This design was run with modified .lib files in place of the original ASAP7 PDK's. Gate delays, capacitances and power were changed (see the excerpt below), so these are not the results of the original ASAP7. The PDK's .lef, .gds and wire RC files are unchanged.

--- config.mk ---
export PLATFORM = asap7
export DESIGN_NAME = serial_add_seq
export DESIGN_NICKNAME = d
export VERILOG_FILES = /design/src/rtl/serial_add_seq.sv
export SDC_FILE = /design/constraint.sdc
export NUM_CORES = 1
export LEC_CHECK = 0
export BC_NLDM_LIB_FILES = /design/modified/asap7sc7p5t_AO_RVT_FF_nldm_211120.lib /design/modified/asap7sc7p5t_INVBUF_RVT_FF_nldm_220122.lib /design/modified/asap7sc7p5t_OA_RVT_FF_nldm_211120.lib /design/modified/asap7sc7p5t_SIMPLE_RVT_FF_nldm_211120.lib /design/modified/asap7sc7p5t_SEQ_RVT_FF_nldm_220123.lib
export BUFFER_PORTS_ARGS = -buffer_cell BUFx3_ASAP7_75t_R
export CORE_MARGIN = 1.2
export CORE_UTILIZATION = 50
export CORNER = BC
export DETAILED_ROUTE_END_ITERATION = 7
export PLACE_DENSITY = 0.76
export SLEW_MARGIN = 20
export SYNTH_ARGS = -nofsm -noshare
export SYNTH_HDL_FRONTEND = slang
export SYNTH_SLANG_ARGS = --single-unit
export TNS_END_PERCENT = 50
--- constraint.sdc ---
# times in ps, capacitances in fF
create_clock -name clk -period 110 [get_ports clk]
set_input_delay 5.5 -clock clk [delete_from_list [all_inputs] [get_ports clk]]
set_output_delay 5.5 -clock clk [all_outputs]
set_load 5 [all_outputs]
--- src/rtl/serial_add_seq.sv ---
// serial_add_seq: bit-serial adder sequencing operands through an external full-adder stage.
module serial_add_seq #(
    parameter int WIDTH = 8
) (
    input  logic             clk,
    input  logic             rst_n,
    input  logic             in_valid,
    output logic             in_ready,
    input  logic [WIDTH-1:0] op_a,
    input  logic [WIDTH-1:0] op_b,
    input  logic             cin,
    output logic             fa_a,
    output logic             fa_b,
    output logic             fa_c,
    input  logic             fa_sum,
    input  logic             fa_cout,
    output logic             out_valid,
    input  logic             out_ready,
    output logic [WIDTH-1:0] result,
    output logic             cout_out,
    output logic             busy
);
    localparam int CW = $clog2(WIDTH);
    typedef enum logic [1:0] {IDLE, SHIFT, DONE} state_t;
    state_t state, state_nx;
    logic [WIDTH-1:0] sa, sb, res;
    logic [CW-1:0] cnt;
    logic cr, cout_r, accept, last;
    assign accept    = state == IDLE && in_valid;
    assign last      = state == SHIFT && cnt == CW'(WIDTH - 1);
    assign in_ready  = state == IDLE;
    assign out_valid = state == DONE;
    assign busy      = state != IDLE;
    assign fa_a      = sa[0];
    assign fa_b      = sb[0];
    assign fa_c      = cr;
    assign result    = res;
    assign cout_out  = cout_r;
    always_ff @(posedge clk or negedge rst_n)
        if (!rst_n) state <= IDLE;
        else        state <= state_nx;
    always_comb begin
        state_nx = state;
        state_nx = accept ? SHIFT :
                   last ? DONE :
                   (state == DONE && out_ready) ? IDLE : state;
    end
    // cnt saturates on the final bit so it never wraps for power-of-two widths
    always_ff @(posedge clk or negedge rst_n) begin
        if (!rst_n) begin
            sa     <= '0;
            sb     <= '0;
            res    <= '0;
            cr     <= 1'b0;
            cnt    <= '0;
            cout_r <= 1'b0;
        end else if (accept) begin
            sa  <= op_a;
            sb  <= op_b;
            cr  <= cin;
            cnt <= '0;
            res <= '0;
        end else if (state == SHIFT) begin
            sa     <= sa >> 1;
            sb     <= sb >> 1;
            res    <= {fa_sum, res[WIDTH-1:1]};
            cr     <= fa_cout;
            cnt    <= last ? cnt : cnt + CW'(1);
            cout_r <= last ? fa_cout : cout_r;
        end
    end
endmodule
--- asap7_excerpts/config.mk ---
# From asap7/config.mk (excerpt)
# The design's config.mk overrides what is set with ?=.
export DONT_USE_CELLS          = *x1p*_ASAP7* *xp*_ASAP7*
export DONT_USE_CELLS          += SDF* ICG*
export MIN_ROUTING_LAYER       ?= M2
export MIN_CLK_ROUTING_LAYER   ?= M4
export MAX_ROUTING_LAYER       ?= M7
--- asap7_excerpts/tech.lef ---
# From asap7/lef/asap7_tech_1x_201209.lef (excerpt)
LAYER M1
  TYPE ROUTING ;
  DIRECTION VERTICAL ;
  PITCH 0.036 ;
  WIDTH 0.018 ;
END M1
LAYER M2
  TYPE ROUTING ;
  DIRECTION HORIZONTAL ;
  WIDTH 0.018 ;
  PITCH 0.045 0.036 ;
END M2
LAYER M3
  TYPE ROUTING ;
  DIRECTION VERTICAL ;
  PITCH 0.036 ;
  WIDTH 0.018 ;
END M3
LAYER M4
  TYPE ROUTING ;
  DIRECTION HORIZONTAL ;
  PITCH 0.048 ;
  WIDTH 0.024 ;
END M4
LAYER M5
  TYPE ROUTING ;
  DIRECTION VERTICAL ;
  PITCH 0.048 ;
  WIDTH 0.024 ;
END M5
LAYER M6
  TYPE ROUTING ;
  DIRECTION HORIZONTAL ;
  PITCH 0.064 ;
  WIDTH 0.032 ;
END M6
LAYER M7
  TYPE ROUTING ;
  DIRECTION VERTICAL ;
  PITCH 0.064 ;
  WIDTH 0.032 ;
  TYPE ROUTING ;
  DIRECTION VERTICAL ;
END M7
# From asap7/lef/asap7sc7p5t_28_R_1x_220121a.lef (excerpt)
SITE asap7sc7p5t
  CLASS CORE ;
  SIZE 0.054 BY 0.270 ;
END asap7sc7p5t
--- asap7_excerpts/setRC.tcl ---
# From asap7/setRC.tcl (excerpt)
# kohm/um and fF/um, for estimates until the routed wires are extracted.
set_layer_rc -layer M2 -resistance 4.62311E-02 -capacitance 1.84542E-01
set_layer_rc -layer M3 -resistance 3.63251E-02 -capacitance 1.53955E-01
set_layer_rc -layer M4 -resistance 2.03083E-02 -capacitance 1.89434E-01
set_layer_rc -layer M5 -resistance 1.93005E-02 -capacitance 1.71593E-01
set_layer_rc -layer M6 -resistance 1.18619E-02 -capacitance 1.76146E-01
set_layer_rc -layer M7 -resistance 1.25311E-02 -capacitance 1.47030E-01
set_wire_rc -signal -resistance 3.23151E-02 -capacitance 1.73323E-01
set_wire_rc -clock -resistance 5.13971E-02 -capacitance 1.44549E-01
--- asap7_excerpts/modified/cells.lib ---
/* Modified .lib (not the original ASAP7 values) */
/* Excerpt of the modified library that the flow read. Cells: for some kinds of gate, the type with
   the most instances after synthesis (run 1). It also covers part of the worst setup path after
   layout (run 1). Delay tables are given for some arcs of that path, cut to the rows and columns
   near its slews and loads. The other tables are samples, cut to their first index points. Units
   and nominal conditions, the same in each file, are given once. Other cells, attributes and tables
   are omitted. */
/* /design/modified/asap7sc7p5t_AO_RVT_FF_nldm_211120.lib (modified) */
library (asap7sc7p5t_AO_RVT_FF_nldm_211120) {
  delay_model : table_lookup;
  capacitive_load_unit (1,ff);
  leakage_power_unit : "1pW";
  time_unit : "1ps";
  voltage_unit : "1V";
  input_threshold_pct_fall : 50;
  input_threshold_pct_rise : 50;
  nom_voltage : 0.77;
  output_threshold_pct_fall : 50;
  output_threshold_pct_rise : 50;
  slew_lower_threshold_pct_fall : 10;
  slew_lower_threshold_pct_rise : 10;
  slew_upper_threshold_pct_fall : 90;
  slew_upper_threshold_pct_rise : 90;
  lu_table_template (delay_template_7x7_x1) {
    variable_1 : input_net_transition;
    variable_2 : total_output_net_capacitance;
  }
  power_lut_template (power_template_7x7_x1) {
    variable_1 : input_transition_time;
    variable_2 : total_output_net_capacitance;
  }
  cell (AO222x2_ASAP7_75t_R) {
    area : 0.17496;
    leakage_power () {
      value : 157.21;
    }
    pin (Y) {
      direction : output;
      function : "(A1 * A2) + (B1 * B2) + (C1 * C2)";
      max_capacitance : 92.16;
      timing () {
        related_pin : "A1";
        timing_sense : positive_unate;
        timing_type : combinational;
        cell_rise (delay_template_7x7_x1) {
          index_1 ("5, 10, 20");
          index_2 ("1.44, 2.88");
          values ( \
            "10.899, 12.4992", \
            "11.6577, 13.2517", \
            "13.3399, 14.9322" \
          );
        }
      }
      internal_power () {
        related_pin : "C2";
        when : "(!A1 * !A2 * !B1 * !B2 * C1)";
        rise_power (power_template_7x7_x1) {
          index_1 ("5, 10");
          index_2 ("1.44, 2.88");
          values ( \
            "0.207909, 0.215574", \
            "0.20352, 0.21105" \
          );
        }
      }
    }
    pin (A1) {
      direction : input;
      capacitance : 0.734411;
    }
    pin (A2) {
      direction : input;
      capacitance : 0.69345;
    }
    pin (B1) {
      direction : input;
      capacitance : 0.729808;
    }
    pin (B2) {
      direction : input;
      capacitance : 0.674113;
    }
    pin (C1) {
      direction : input;
      capacitance : 0.782836;
    }
    pin (C2) {
      direction : input;
      capacitance : 0.731224;
    }
  }
}
/* /design/modified/asap7sc7p5t_INVBUF_RVT_FF_nldm_220122.lib (modified) */
library (asap7sc7p5t_INVBUF_RVT_FF_nldm_211120) {
  lu_table_template (delay_template_7x7_x1) {
    variable_1 : input_net_transition;
    variable_2 : total_output_net_capacitance;
  }
  power_lut_template (power_template_7x7_x1) {
    variable_1 : input_transition_time;
    variable_2 : total_output_net_capacitance;
  }
  cell (BUFx3_ASAP7_75t_R) {
    area : 0.08748;
    pin (Y) {
      direction : output;
      function : "A";
      max_capacitance : 92.16;
      timing () {
        related_pin : "A";
        timing_sense : positive_unate;
        timing_type : combinational;
        cell_fall (delay_template_7x7_x1) {
          index_1 ("5, 10, 20");
          index_2 ("2.88, 5.76, 11.52");
          values ( \
            "13.0964, 15.677, 20.2348", \
            "14.6308, 17.2049, 21.7645", \
            "17.5572, 20.1362, 24.708" \
          );
        }
      }
    }
    pin (A) {
      direction : input;
      capacitance : 0.631097;
    }
  }
  cell (BUFx6f_ASAP7_75t_R) {
    area : 0.1458;
    leakage_power () {
      value : 148.73;
    }
    pin (Y) {
      direction : output;
      function : "A";
      max_capacitance : 184.32;
    }
    pin (A) {
      direction : input;
      capacitance : 1.21318;
    }
  }
  cell (INVx1_ASAP7_75t_R) {
    area : 0.04374;
    leakage_power () {
      value : 23.8098;
    }
    pin (Y) {
      direction : output;
      function : "!A";
      max_capacitance : 46.08;
      timing () {
        related_pin : "A";
        timing_sense : negative_unate;
        timing_type : combinational;
        cell_fall (delay_template_7x7_x1) {
          index_1 ("10, 20");
          index_2 ("0.72, 1.44");
          values ( \
            "5.26028, 7.06367", \
            "6.62285, 9.04258" \
          );
        }
      }
      internal_power () {
        related_pin : "A";
        rise_power (power_template_7x7_x1) {
          index_1 ("5, 10, 20");
          index_2 ("0.72, 1.44");
          values ( \
            "0.167042, 0.172038", \
            "0.160833, 0.163839", \
            "0.163002, 0.164177" \
          );
        }
      }
    }
    pin (A) {
      direction : input;
      capacitance : 0.635856;
    }
  }
}
/* /design/modified/asap7sc7p5t_OA_RVT_FF_nldm_211120.lib (modified) */
library (asap7sc7p5t_OA_RVT_FF_nldm_211120) {
  lu_table_template (delay_template_7x7_x1) {
    variable_1 : input_net_transition;
    variable_2 : total_output_net_capacitance;
  }
  cell (OAI21x1_ASAP7_75t_R) {
    area : 0.11664;
    leakage_power () {
      value : 50.366;
    }
    pin (Y) {
      direction : output;
      function : "(!A1 * !A2) + (!B)";
      max_capacitance : 46.08;
      timing () {
        related_pin : "A1";
        timing_sense : negative_unate;
        timing_type : combinational;
        cell_rise (delay_template_7x7_x1) {
          index_1 ("5, 10");
          index_2 ("0.72, 1.44, 2.88");
          values ( \
            "6.328, 7.91823, 10.995", \
            "7.5775, 9.14278, 12.229" \
          );
        }
      }
    }
    pin (A1) {
      direction : input;
      capacitance : 1.16486;
    }
    pin (A2) {
      direction : input;
      capacitance : 1.01418;
    }
    pin (B) {
      direction : input;
      capacitance : 1.29616;
    }
  }
}
/* /design/modified/asap7sc7p5t_SIMPLE_RVT_FF_nldm_211120.lib (modified) */
library (asap7sc7p5t_SIMPLE_RVT_FF_nldm_250407) {
  lu_table_template (delay_template_7x7) {
    variable_1 : input_net_transition;
    variable_2 : total_output_net_capacitance;
  }
  cell (AND2x2_ASAP7_75t_R) {
    area : 0.08748;
    cell_leakage_power : 82.2506;
    leakage_power () {
      value : 82.2506;
    }
    pin (Y) {
      direction : output;
      function : "(A * B)";
      max_capacitance : 92.16;
      timing () {
        related_pin : "A";
        timing_sense : positive_unate;
        timing_type : combinational;
        cell_rise (delay_template_7x7) {
          index_1 ("5, 10, 20");
          index_2 ("1.44, 2.88, 5.76");
          values ( \
            "8.06289, 9.4435, 11.8251", \
            "8.60107, 9.98036, 12.3588", \
            "9.56153, 10.9481, 13.3336" \
          );
        }
      }
    }
    pin (A) {
      direction : input;
      capacitance : 0.537251;
    }
    pin (B) {
      direction : input;
      capacitance : 0.54816;
    }
  }
  cell (NAND2x1_ASAP7_75t_R) {
    area : 0.08748;
    cell_leakage_power : 81.7855;
    leakage_power () {
      value : 81.7855;
    }
    pin (Y) {
      direction : output;
      function : "(!A) + (!B)";
      max_capacitance : 46.08;
    }
    pin (A) {
      direction : input;
      capacitance : 0.884764;
    }
    pin (B) {
      direction : input;
      capacitance : 0.886051;
    }
  }
  cell (NAND2x2_ASAP7_75t_R) {
    area : 0.1458;
    pin (Y) {
      direction : output;
      function : "(!A) + (!B)";
      max_capacitance : 92.16;
      timing () {
        related_pin : "B";
        timing_sense : negative_unate;
        timing_type : combinational;
        cell_rise (delay_template_7x7) {
          index_1 ("5, 10, 20");
          index_2 ("1.44, 2.88");
          values ( \
            "5.7083, 7.59824", \
            "7.13067, 9.03771", \
            "9.15327, 11.6683" \
          );
        }
      }
    }
    pin (A) {
      direction : input;
      capacitance : 1.72125;
    }
    pin (B) {
      direction : input;
      capacitance : 1.82184;
    }
  }
  cell (NOR3x1_ASAP7_75t_R) {
    area : 0.16038;
    cell_leakage_power : 35.8802;
    leakage_power () {
      value : 35.8802;
    }
    pin (Y) {
      direction : output;
      function : "(!A * !B * !C)";
      max_capacitance : 46.08;
      timing () {
        related_pin : "A";
        timing_sense : negative_unate;
        timing_type : combinational;
        cell_rise (delay_template_7x7) {
          index_1 ("5, 10, 20");
          index_2 ("0.72, 1.44");
          values ( \
            "4.58437, 5.99486", \
            "5.51545, 6.94483", \
            "6.69178, 8.57339" \
          );
        }
      }
    }
    pin (A) {
      direction : input;
      capacitance : 1.43523;
    }
    pin (B) {
      direction : input;
      capacitance : 1.39649;
    }
    pin (C) {
      direction : input;
      capacitance : 1.3572;
    }
  }
  cell (OR4x1_ASAP7_75t_R) {
    area : 0.10206;
    cell_leakage_power : 34.145;
    leakage_power () {
      value : 34.145;
    }
    pin (Y) {
      direction : output;
      function : "(A) + (B) + (C) + (D)";
      max_capacitance : 46.08;
      timing () {
        related_pin : "A";
        timing_sense : positive_unate;
        timing_type : combinational;
        cell_rise (delay_template_7x7) {
          index_1 ("5, 10");
          index_2 ("0.72, 1.44");
          values ( \
            "6.54492, 7.89626", \
            "7.48007, 8.83305" \
          );
        }
      }
    }
    pin (A) {
      direction : input;
      capacitance : 0.729192;
    }
    pin (B) {
      direction : input;
      capacitance : 0.681146;
    }
    pin (C) {
      direction : input;
      capacitance : 0.679691;
    }
    pin (D) {
      direction : input;
      capacitance : 0.699792;
    }
  }
  cell (TIEHIx1_ASAP7_75t_R) {
    area : 0.04374;
    cell_leakage_power : 0.717822;
    leakage_power () {
      value : 0.717822;
    }
    pin (H) {
      direction : output;
      function : "1";
    }
  }
}
/* /design/modified/asap7sc7p5t_SEQ_RVT_FF_nldm_220123.lib (modified) */
library (asap7sc7p5t_SEQ_RVT_FF_nldm_220123) {
  lu_table_template (delay_template_7x7) {
    variable_1 : input_net_transition;
    variable_2 : total_output_net_capacitance;
  }
  power_lut_template (passive_power_template_7x1) {
    variable_1 : input_transition_time;
  }
  cell (DFFASRHQNx1_ASAP7_75t_R) {
    area : 0.37908;
    leakage_power () {
      value : 154.444;
    }
    pin (QN) {
      direction : output;
      function : "IQN";
      max_capacitance : 46.08;
      timing () {
        related_pin : "CLK";
        timing_sense : non_unate;
        timing_type : rising_edge;
        cell_fall (delay_template_7x7) {
          index_1 ("10, 20");
          index_2 ("1.44, 2.88");
          values ( \
            "23.9274, 27.5279", \
            "25.5211, 29.1265" \
          );
        }
      }
    }
    pin (CLK) {
      direction : input;
      capacitance : 0.432711;
      internal_power () {
        when : "(!D * !RESETN * !SETN * !QN)";
        rise_power (passive_power_template_7x1) {
          index_1 ("5, 10, 20");
          values ( \
            "0.28098, 0.276914, 0.272976" \
          );
        }
      }
    }
    pin (D) {
      direction : input;
      capacitance : 0.536149;
    }
    pin (RESETN) {
      direction : input;
      capacitance : 0.690502;
    }
    pin (SETN) {
      direction : input;
      capacitance : 1.00144;
    }
    ff (IQN,IQNN) {
      clear : "!SETN";
      clocked_on : "CLK";
      next_state : "!D";
      preset : "!RESETN";
    }
  }
}
(results with the modified .lib)
Use of the excerpt's cells after synthesis (run 1)
cells by type
  library cell      number  area of all instances (sq um)
  DFFASRHQNx1       31      11.751
  INVx1             30      1.312
  AO222x2           15      2.624
  BUFx6f            3       0.437
  OAI21x1           3       0.350
  NAND2x1           3       0.262
  OR4x1             2       0.204
  AND2x2            2       0.175
  BUFx3             2       0.175
  NOR3x1            1       0.160
  TIEHIx1           1       0.044
  other types (13)  27      2.960
  total             120     20.456

Cell delays on the worst setup path of the routed design (run 1)
With extracted wires. A load is pins plus wire; the timer also models wire resistance, so a delay can differ from the table's value at that load.

launch
  path type = flip-flop to output port
  clock arrival at the launching flip-flop = 32.6 ps

arcs
  library cell  pins       transitions   wire delay to the input (ps)  input transition (ps)  load (fF)  cell delay (ps)  output arrival (ps)
  DFFASRHQNx1   CLK to QN  rise to fall  0.0                           17.3                   2.21       26.9             59.6
  BUFx6f        A to Y     fall to fall  0.2                           13.7                   5.69       14.8             74.6
  NAND2x2       B to Y     fall to rise  1.1                           9.1                    1.34       6.7              82.4
  INVx1         A to Y     rise to fall  0.1                           10.9                   0.73       5.4              87.9
  BUFx3         A to Y     fall to fall  0.1                           5.9                    5.21       15.1             103.1

end of the path
  arrival time = 103.7 ps
  required time = 104.5 ps
  slack = 0.8 ps

(results with the modified .lib)
==> results of run 1 <==
## state kept, by name, summed over array words and instances (netlist names)
| signal | count |
|---|---|
| sb | 8 |
| sa | 8 |
| cout_out | 1 |
| cnt | 3 |
| state | 2 |
| fa_c | 1 |
| result | 8 |
## power breakdown
part | switching (mW) | internal (mW) | total [mW]
Sequential | 0.0881 | 0.529 | 0.617
Combinational | 0.608 | 0.420 | 1.03
Clock | 0.125 | 0.0952 | 0.221
## critical path, stage by stage (launching register included)
cell and delay [ps]:
DFFASRHQNx1 27, BUFx6f 15, NAND2x2 7, INVx1 5, BUFx3 15
## stage by stage
step                      cells  power, mW
after floorplan             150       1.42
after global placement      231       1.56
after detailed placement    231       1.58
after CTS                   285       1.84
after global routing        288       1.94
final                       288       1.87
## worst max-delay path by stage
stage | startpoint | cells past startpoint | slack, ps | end
floorplan | state[0]$_DFFE_PN0P_ | 5 | 14 | fa_c$_DFFE_PN0P_
global placement | state[0]$_DFFE_PN0P_ | 4 | 15 | sa[5]$_DFFE_PN0P_
detailed placement | state[0]$_DFFE_PN0P_ | 4 | 13 | sb[2]$_DFFE_PN0P_
CTS | state[0]$_DFFE_PN0P_ | 4 | -2 | in_ready
global route | state[0]$_DFFE_PN0P_ | 4 | -4 | in_ready
finish | state[0]$_DFFE_PN0P_ | 4 | 0.8 | in_ready
## logic make-up (layout without fill, tap and decap cells)
logic type	count (synthesis)	count (layout)	synth area share [%]
AOI/OAI and AO/OA	36	36	25.3
buffers and inverters	41	133	11.8
DFF	31	31	57.4
other	1	31	0.214
and+or+nand+nor	11	11	5.20
## cell usage after synthesis, drive strengths merged
cell / count
INV: 32
DFFASRHQN: 31
AO222: 15
BUF: 9
AO32: 8
AO21: 4
NAND2: 3
OAI21: 3
AND2: 2
AND3: 2
AOI211: 2
OR4: 2
AO211: 1
AOI21: 1
NOR3: 1
OA211: 1
OA21: 1
OR3: 1
TIEHI: 1
## what timing repair did
action | 4_1_cts | 5_1_grt
gates cloned | 0 | 0
endpoints found under the hold margin | 51 | 0
endpoints found under the setup margin | 3 | 15
setup buffers | 2 | 3
hold buffers | 44 | 0
pin swaps | 1 | 0
resized for setup | 3 | 1
## layer usage
metal / share of wire, % / wire length [um] / up-vias
M1: - / - / 637
M7: 0 / 0 / -
M3: 52 / 228 / 137
M2: 32 / 142 / 896
M4: 11 / 47 / 27
M6: 0 / 0 / 0
M5: 4.1 / 18 / 0
## cell type report
class | count | area [um^2] | area share, %
repair buffers | 93 | 7.58 | 24.8
inverters | 32 | 1.47 | 4.81
tie cells | 31 | 1.36 | 4.43
well taps | 46 | 1.34 | 4.39
clock buffers | 8 | 0.787 | 2.57
multi-input cells | 47 | 6.30 | 20.6
flip-flops and latches | 31 | 11.8 | 38.4
==> reports/results.ini, run 1 <==
[route]
drc=0
num_vias=1697
drt_iter0_markers=23
drt-total-wl_um=438
post_drt_wl_per_cell_um=1.52
dr.pass1.iters=4
postRouteAntennaNets=0
via_per_inst=5.89

[placement]
io_buffers=37
post-dp-hpwl_um=286
preCtsSetupSlack_ps=13.3
placedInstanceArea_um2=26.0
place.gp.congestion=0.516

[outcome]
run_status=complete, no violations

[sta]
max_freq_ghz=9.15
finalMaxSlewViolations=0
slew_headroom_pct=81.5
holdWs_ps=4.42
fin_crit_ps=109
grt_setup_unrepaired=true
setup_violations=0
tns_ps=0
worst_slack_ps=0.765
fin_crit_sh_pct=99.3
finalHoldViolations=0
worstMarginPinSlew_ps=59.1
finalClockSkew_ps=2.12

[synthesis]
synth.avg_cell_area_um2=0.170
ys_seq_area_share_pct=57.4
synthesis.area_um2=20.5
yosysTopAreaCellShare_pct=57.4
syn_inst=120
yosysTopAreaCell=DFFASRHQNx1
synth.top_cells.by_area=DFFASRHQNx1 (57%), AO222x2 (13%), INVx1 (6.4%)
yosys_warnings=1
ys_seq_elements=31
synth_cell_types=24

[cts]
cts_max_path_buffers=2
clk_root_buffer_cell=BUFx2
tritoncts=built
cts_buffers=5
cts.clk_slew.worst_paths_ps=18
numClockSinks=31
htreeDepth=2
insertion_delay_ps=33

[critical_path]
critPathArrivalTime_ps=104
worstRegToRegCells=4
r2r_slack_ps=2
required_ps=105
endpoint_kind=primary output
r2r_start=state[1]$_DFFE_PN0P_
r2r_end=sa[0]$_DFFE_PN0P_
cp-start-kind=register
critPathMaxFanout=6
worst-setup-path-type=register to primary output

[min_path]
holdPathStages=4
hp-class=primary input to register
worst_hold_startpoint=op_b[7]
hold_end=sb[7]$_DFFE_PN0P_

[floorplan]
num_rows=23
die_w_um=8.80
die_area_um2=77.4
start_util_pct=52.1
ios=38
die_y_um=8.80
core_area_um2=39.2

[pwr]
power.density_nw_per_um2=61000
p_leak_nw=10.4
ir_worst_vdd_uv=19800

[final_layout]
synthToLayoutAreaGrowth_pct=49.5
layout_commonest_cell=BUFx2
post-route-util_pct=78.0
mostFrequentLayoutCells=BUFx2 (50), BUFx3 (47), DFFASRHQNx1 (31), TIEHIx1 (31), INVx1 (30)
postLayoutCellArea_um2=30.6
fill_cells=179
finalNetCount=264
drive_above_1_share_pct=51.2
n_antenna_cell=0

[grt]
grt_max_degree=23
gr-usage-m4_pct=3.09
grt_util_m3_pct=16.1
grt_pass1_vias=1678
busiest_layer=M3
grt-ovfl-total=0
grt.total_usage_pct=7.42
grt_pass1_wl_um=750
grt_use_m2_pct=14.5

[job]
cap_violations=0

Power figures use the tool's default switching activity.
==> run 2, diff against run 1 <==
--- a/config.mk
+++ b/config.mk
@@ -7,7 +7,7 @@
 export LEC_CHECK = 0
 export BC_NLDM_LIB_FILES = /design/modified/asap7sc7p5t_AO_RVT_FF_nldm_211120.lib /design/modified/asap7sc7p5t_INVBUF_RVT_FF_nldm_220122.lib /design/modified/asap7sc7p5t_OA_RVT_FF_nldm_211120.lib /design/modified/asap7sc7p5t_SIMPLE_RVT_FF_nldm_211120.lib /design/modified/asap7sc7p5t_SEQ_RVT_FF_nldm_220123.lib
 export BUFFER_PORTS_ARGS = -buffer_cell BUFx3_ASAP7_75t_R
-export CORE_MARGIN = 1.2
+export CORE_ASPECT_RATIO = 1.2
 export CORE_UTILIZATION = 50
 export CORNER = BC
 export DETAILED_ROUTE_END_ITERATION = 7
(results with the modified .lib)
==> run 2 against run 1 <==
Compared with the run above: combinational power is essentially flat; clock power shrank 18%; cell count grew 2.1%; flip-flop and latch count is the same; cell area grew 0.62%; die area shrank 8.8%; largest cell class unchanged.
==> reports/results.ini, run 2 (same netlist as run 1, synthesis figures left out) <==
[sta]
finalClockSkew_ps=2.09  ; was 2.12 ps
fin_crit_ps=110  ; was 109 ps
worstMarginPinSlew_ps=84.2  ; was 59.1 ps
fin_crit_sh_pct=99.8  ; was 99.3%
tns_ps=0  ; unchanged
slew_headroom_pct=73.7  ; was 81.5%
setup_violations=0  ; unchanged
grt_setup_unrepaired=true  ; unchanged
finalMaxSlewViolations=0  ; unchanged
finalHoldViolations=0  ; unchanged
max_freq_ghz=9.11  ; was 9.15 GHz
holdWs_ps=4.16  ; was 4.42 ps

[route]
via_per_inst=5.73  ; was 5.89
m2_length_um=137  ; was 142 um
drc=0  ; unchanged
highest_layer=M5  ; unchanged
wl_m3_um=249  ; was 228 um
postRouteAntennaNets=0  ; unchanged
post_drt_wl_per_cell_um=1.52  ; about the same
drt_iter0_markers=62  ; was 23
num_vias=1685  ; was 1697
wl_m4_um=35  ; was 47 um
drt-total-wl_um=448  ; was 438 um
dr.pass1.iters=4  ; unchanged

[floorplan]
die_y_um=9.01  ; was 8.80 um
die_w_um=7.84  ; was 8.80 um
start_util_pct=52.4  ; was 52.1%
ios=38  ; unchanged
core_area_um2=39.0  ; was 39.2 um^2
die_area_um2=70.6  ; was 77.4 um^2
num_rows=25  ; was 23

[critical_path]
worst-setup-path-type=register to primary output  ; unchanged
slowest_stage=DFFASRHQNx1  ; unchanged
critPathTopFamily=buffers and inverters  ; unchanged
required_ps=105  ; about the same
cp-start-kind=register  ; unchanged
critPathMaxFanout=6  ; unchanged
critPathBufInv=3  ; unchanged
slowest_delay_ps=27  ; about the same
critPathArrivalTime_ps=104  ; about the same
worstPathCellList=BUFx6f, NAND2x2, INVx1, BUFx3  ; unchanged
endpoint_kind=primary output  ; unchanged

[final_layout]
drive_above_1_share_pct=51.6  ; was 51.2%
n_antenna_cell=0  ; unchanged
finalNetCount=266  ; was 264
layout_commonest_cell=BUFx2  ; unchanged
mostFrequentLayoutCells=BUFx2 (50), BUFx3 (48), DFFASRHQNx1 (31), TIEHIx1 (31), INVx1 (30)  ; was BUFx2 (50), BUFx3 (47), DFFASRHQNx1 (31), TIEHIx1 (31), INVx1 (30)
postLayoutCellArea_um2=30.8  ; was 30.6 um^2
synthToLayoutAreaGrowth_pct=50.5  ; was 49.5%
stdcell_count=294  ; was 288

[placement]
place.gp.congestion=0.495  ; was 0.516
io_buffers=37  ; unchanged
placedInstanceArea_um2=26.1  ; was 26.0 um^2
post-dp-hpwl_um=299  ; was 286 um
place_inst=234  ; was 231

[pwr]
intPower_mw=1.02  ; was 1.04 mW
power_switching_mw=0.833  ; was 0.822 mW
swShare_pct=45.0  ; was 44.0%
p_leak_nw=10.4  ; about the same
power.share.clock_pct=9.8  ; was 11.8%
power_frac_comb_pct=56.9  ; was 55.1%
ir_worst_vdd_uv=24400  ; was 19800 uV
power.density_nw_per_um2=60200  ; was 61000 nW/um^2
p_seq_share_pct=33.3  ; was 33.1%

[grt]
grt_pass1_vias=1663  ; was 1678
grt.total_usage_pct=8.17  ; was 7.42%
grt_pass1_wl_um=722  ; was 750 um
grt-ovfl-total=0  ; unchanged
grt_max_degree=32  ; was 23

[cts]
cts_max_path_buffers=2  ; unchanged
htreeDepth=2  ; unchanged
numClockSinks=31  ; unchanged
insertion_delay_ps=33  ; about the same
cts_buffers=5  ; unchanged
cts.clk_slew.worst_paths_ps=19  ; was 18 ps
tritoncts=built  ; unchanged
clk_root_buffer_cell=BUFx2  ; unchanged

[job]
cap_violations=0  ; unchanged

[outcome]
run_status=complete, no violations  ; unchanged

[min_path]
hp-class=primary input to register  ; unchanged

[run 2: changes by cell type in the layout (fill, tap and decap cells not counted), sizes merged]
cell,change
BUF,+1
INV,+1
[run 2: area by class of cell]
| type | count | area [um^2] |
|---|---|---|
| fillers | 185 | 8.22 |
| flip-flops and latches | 31 | 11.8 |
| repair buffers | 95 | 7.86 |
| clock inverters | 1 | 0.0583 |
| tie cells | 31 | 1.36 |
| multi-input cells | 47 | 6.30 |
| inverters | 32 | 1.49 |
| clock buffers | 7 | 0.510 |
| well taps | 50 | 1.46 |
[run 2: power by group through the flow]
stage | clock network [mW] | registers [mW] | logic [mW]
CTS | 0.184 | 0.615 | 1.00
finish | 0.182 | 0.617 | 1.05
floorplan | 0 | 0.607 | 0.814
detailed placement | 0 | 0.640 | 0.941
global placement | 0 | 0.636 | 0.922
global route | 0.194 | 0.624 | 1.10
[run 2: worst paths after layout]
check	from	to	slack, ps	cells past startpoint
worst min register to register	cnt[2]$_DFFE_PN0P_	cnt[2]$_DFFE_PN0P_	23	1
worst max-delay path	state[0]$_DFFE_PN0P_	in_ready	0.3	4
min in group asynchronous	rst_n	sa[1]$_DFFE_PN0P_	13	3
worst min-delay path	op_b[7]	sb[7]$_DFFE_PN0P_	4	4
max in group asynchronous	rst_n	state[0]$_DFFE_PN0P_	78	3
worst max register to register	state[0]$_DFFE_PN0P_	sa[4]$_DFFE_PN0P_	3	5
[run 2: routing by layer]
metal,up-vias,global-route usage (%)
M5,0,3.34
M6,0,0
M3,100,18.3
M4,29,3.03
M2,915,14.9
M1,641,-
M7,-,0
[run 2: per-stage QoR]
| stage | setup slack, ps | power, mW | utilization, % |
|---|---|---|---|
| 2_1_floorplan | 14.1 | 1.42 | - |
| 3_3_place_gp | 13.5 | 1.56 | 66.9 |
| 3_5_place_dp | 10.7 | 1.58 | 66.9 |
| 4_1_cts | 0.0622 | 1.80 | 77.2 |
| 5_1_grt | -4.35 | 1.92 | 78.9 |
| 6_report | 0.255 | 1.85 | 78.9 |
[run 2: tightest hold or removal path: cells and delay by family]
family,cells,cell delay [ps]
buf+inv,3,32
compound gates,1,7
[run 2: timing repair]
| action | 4_1_cts | 5_1_grt |
|---|---|---|
| hold buffers | 43 | 0 |
| hold endpoints to repair | 53 | 0 |
| pin swaps | 1 | 0 |
| resized for setup | 3 | 3 |
| setup buffers | 2 | 7 |
| cloned | 0 | 0 |
| endpoints found under the setup margin | 3 | 11 |
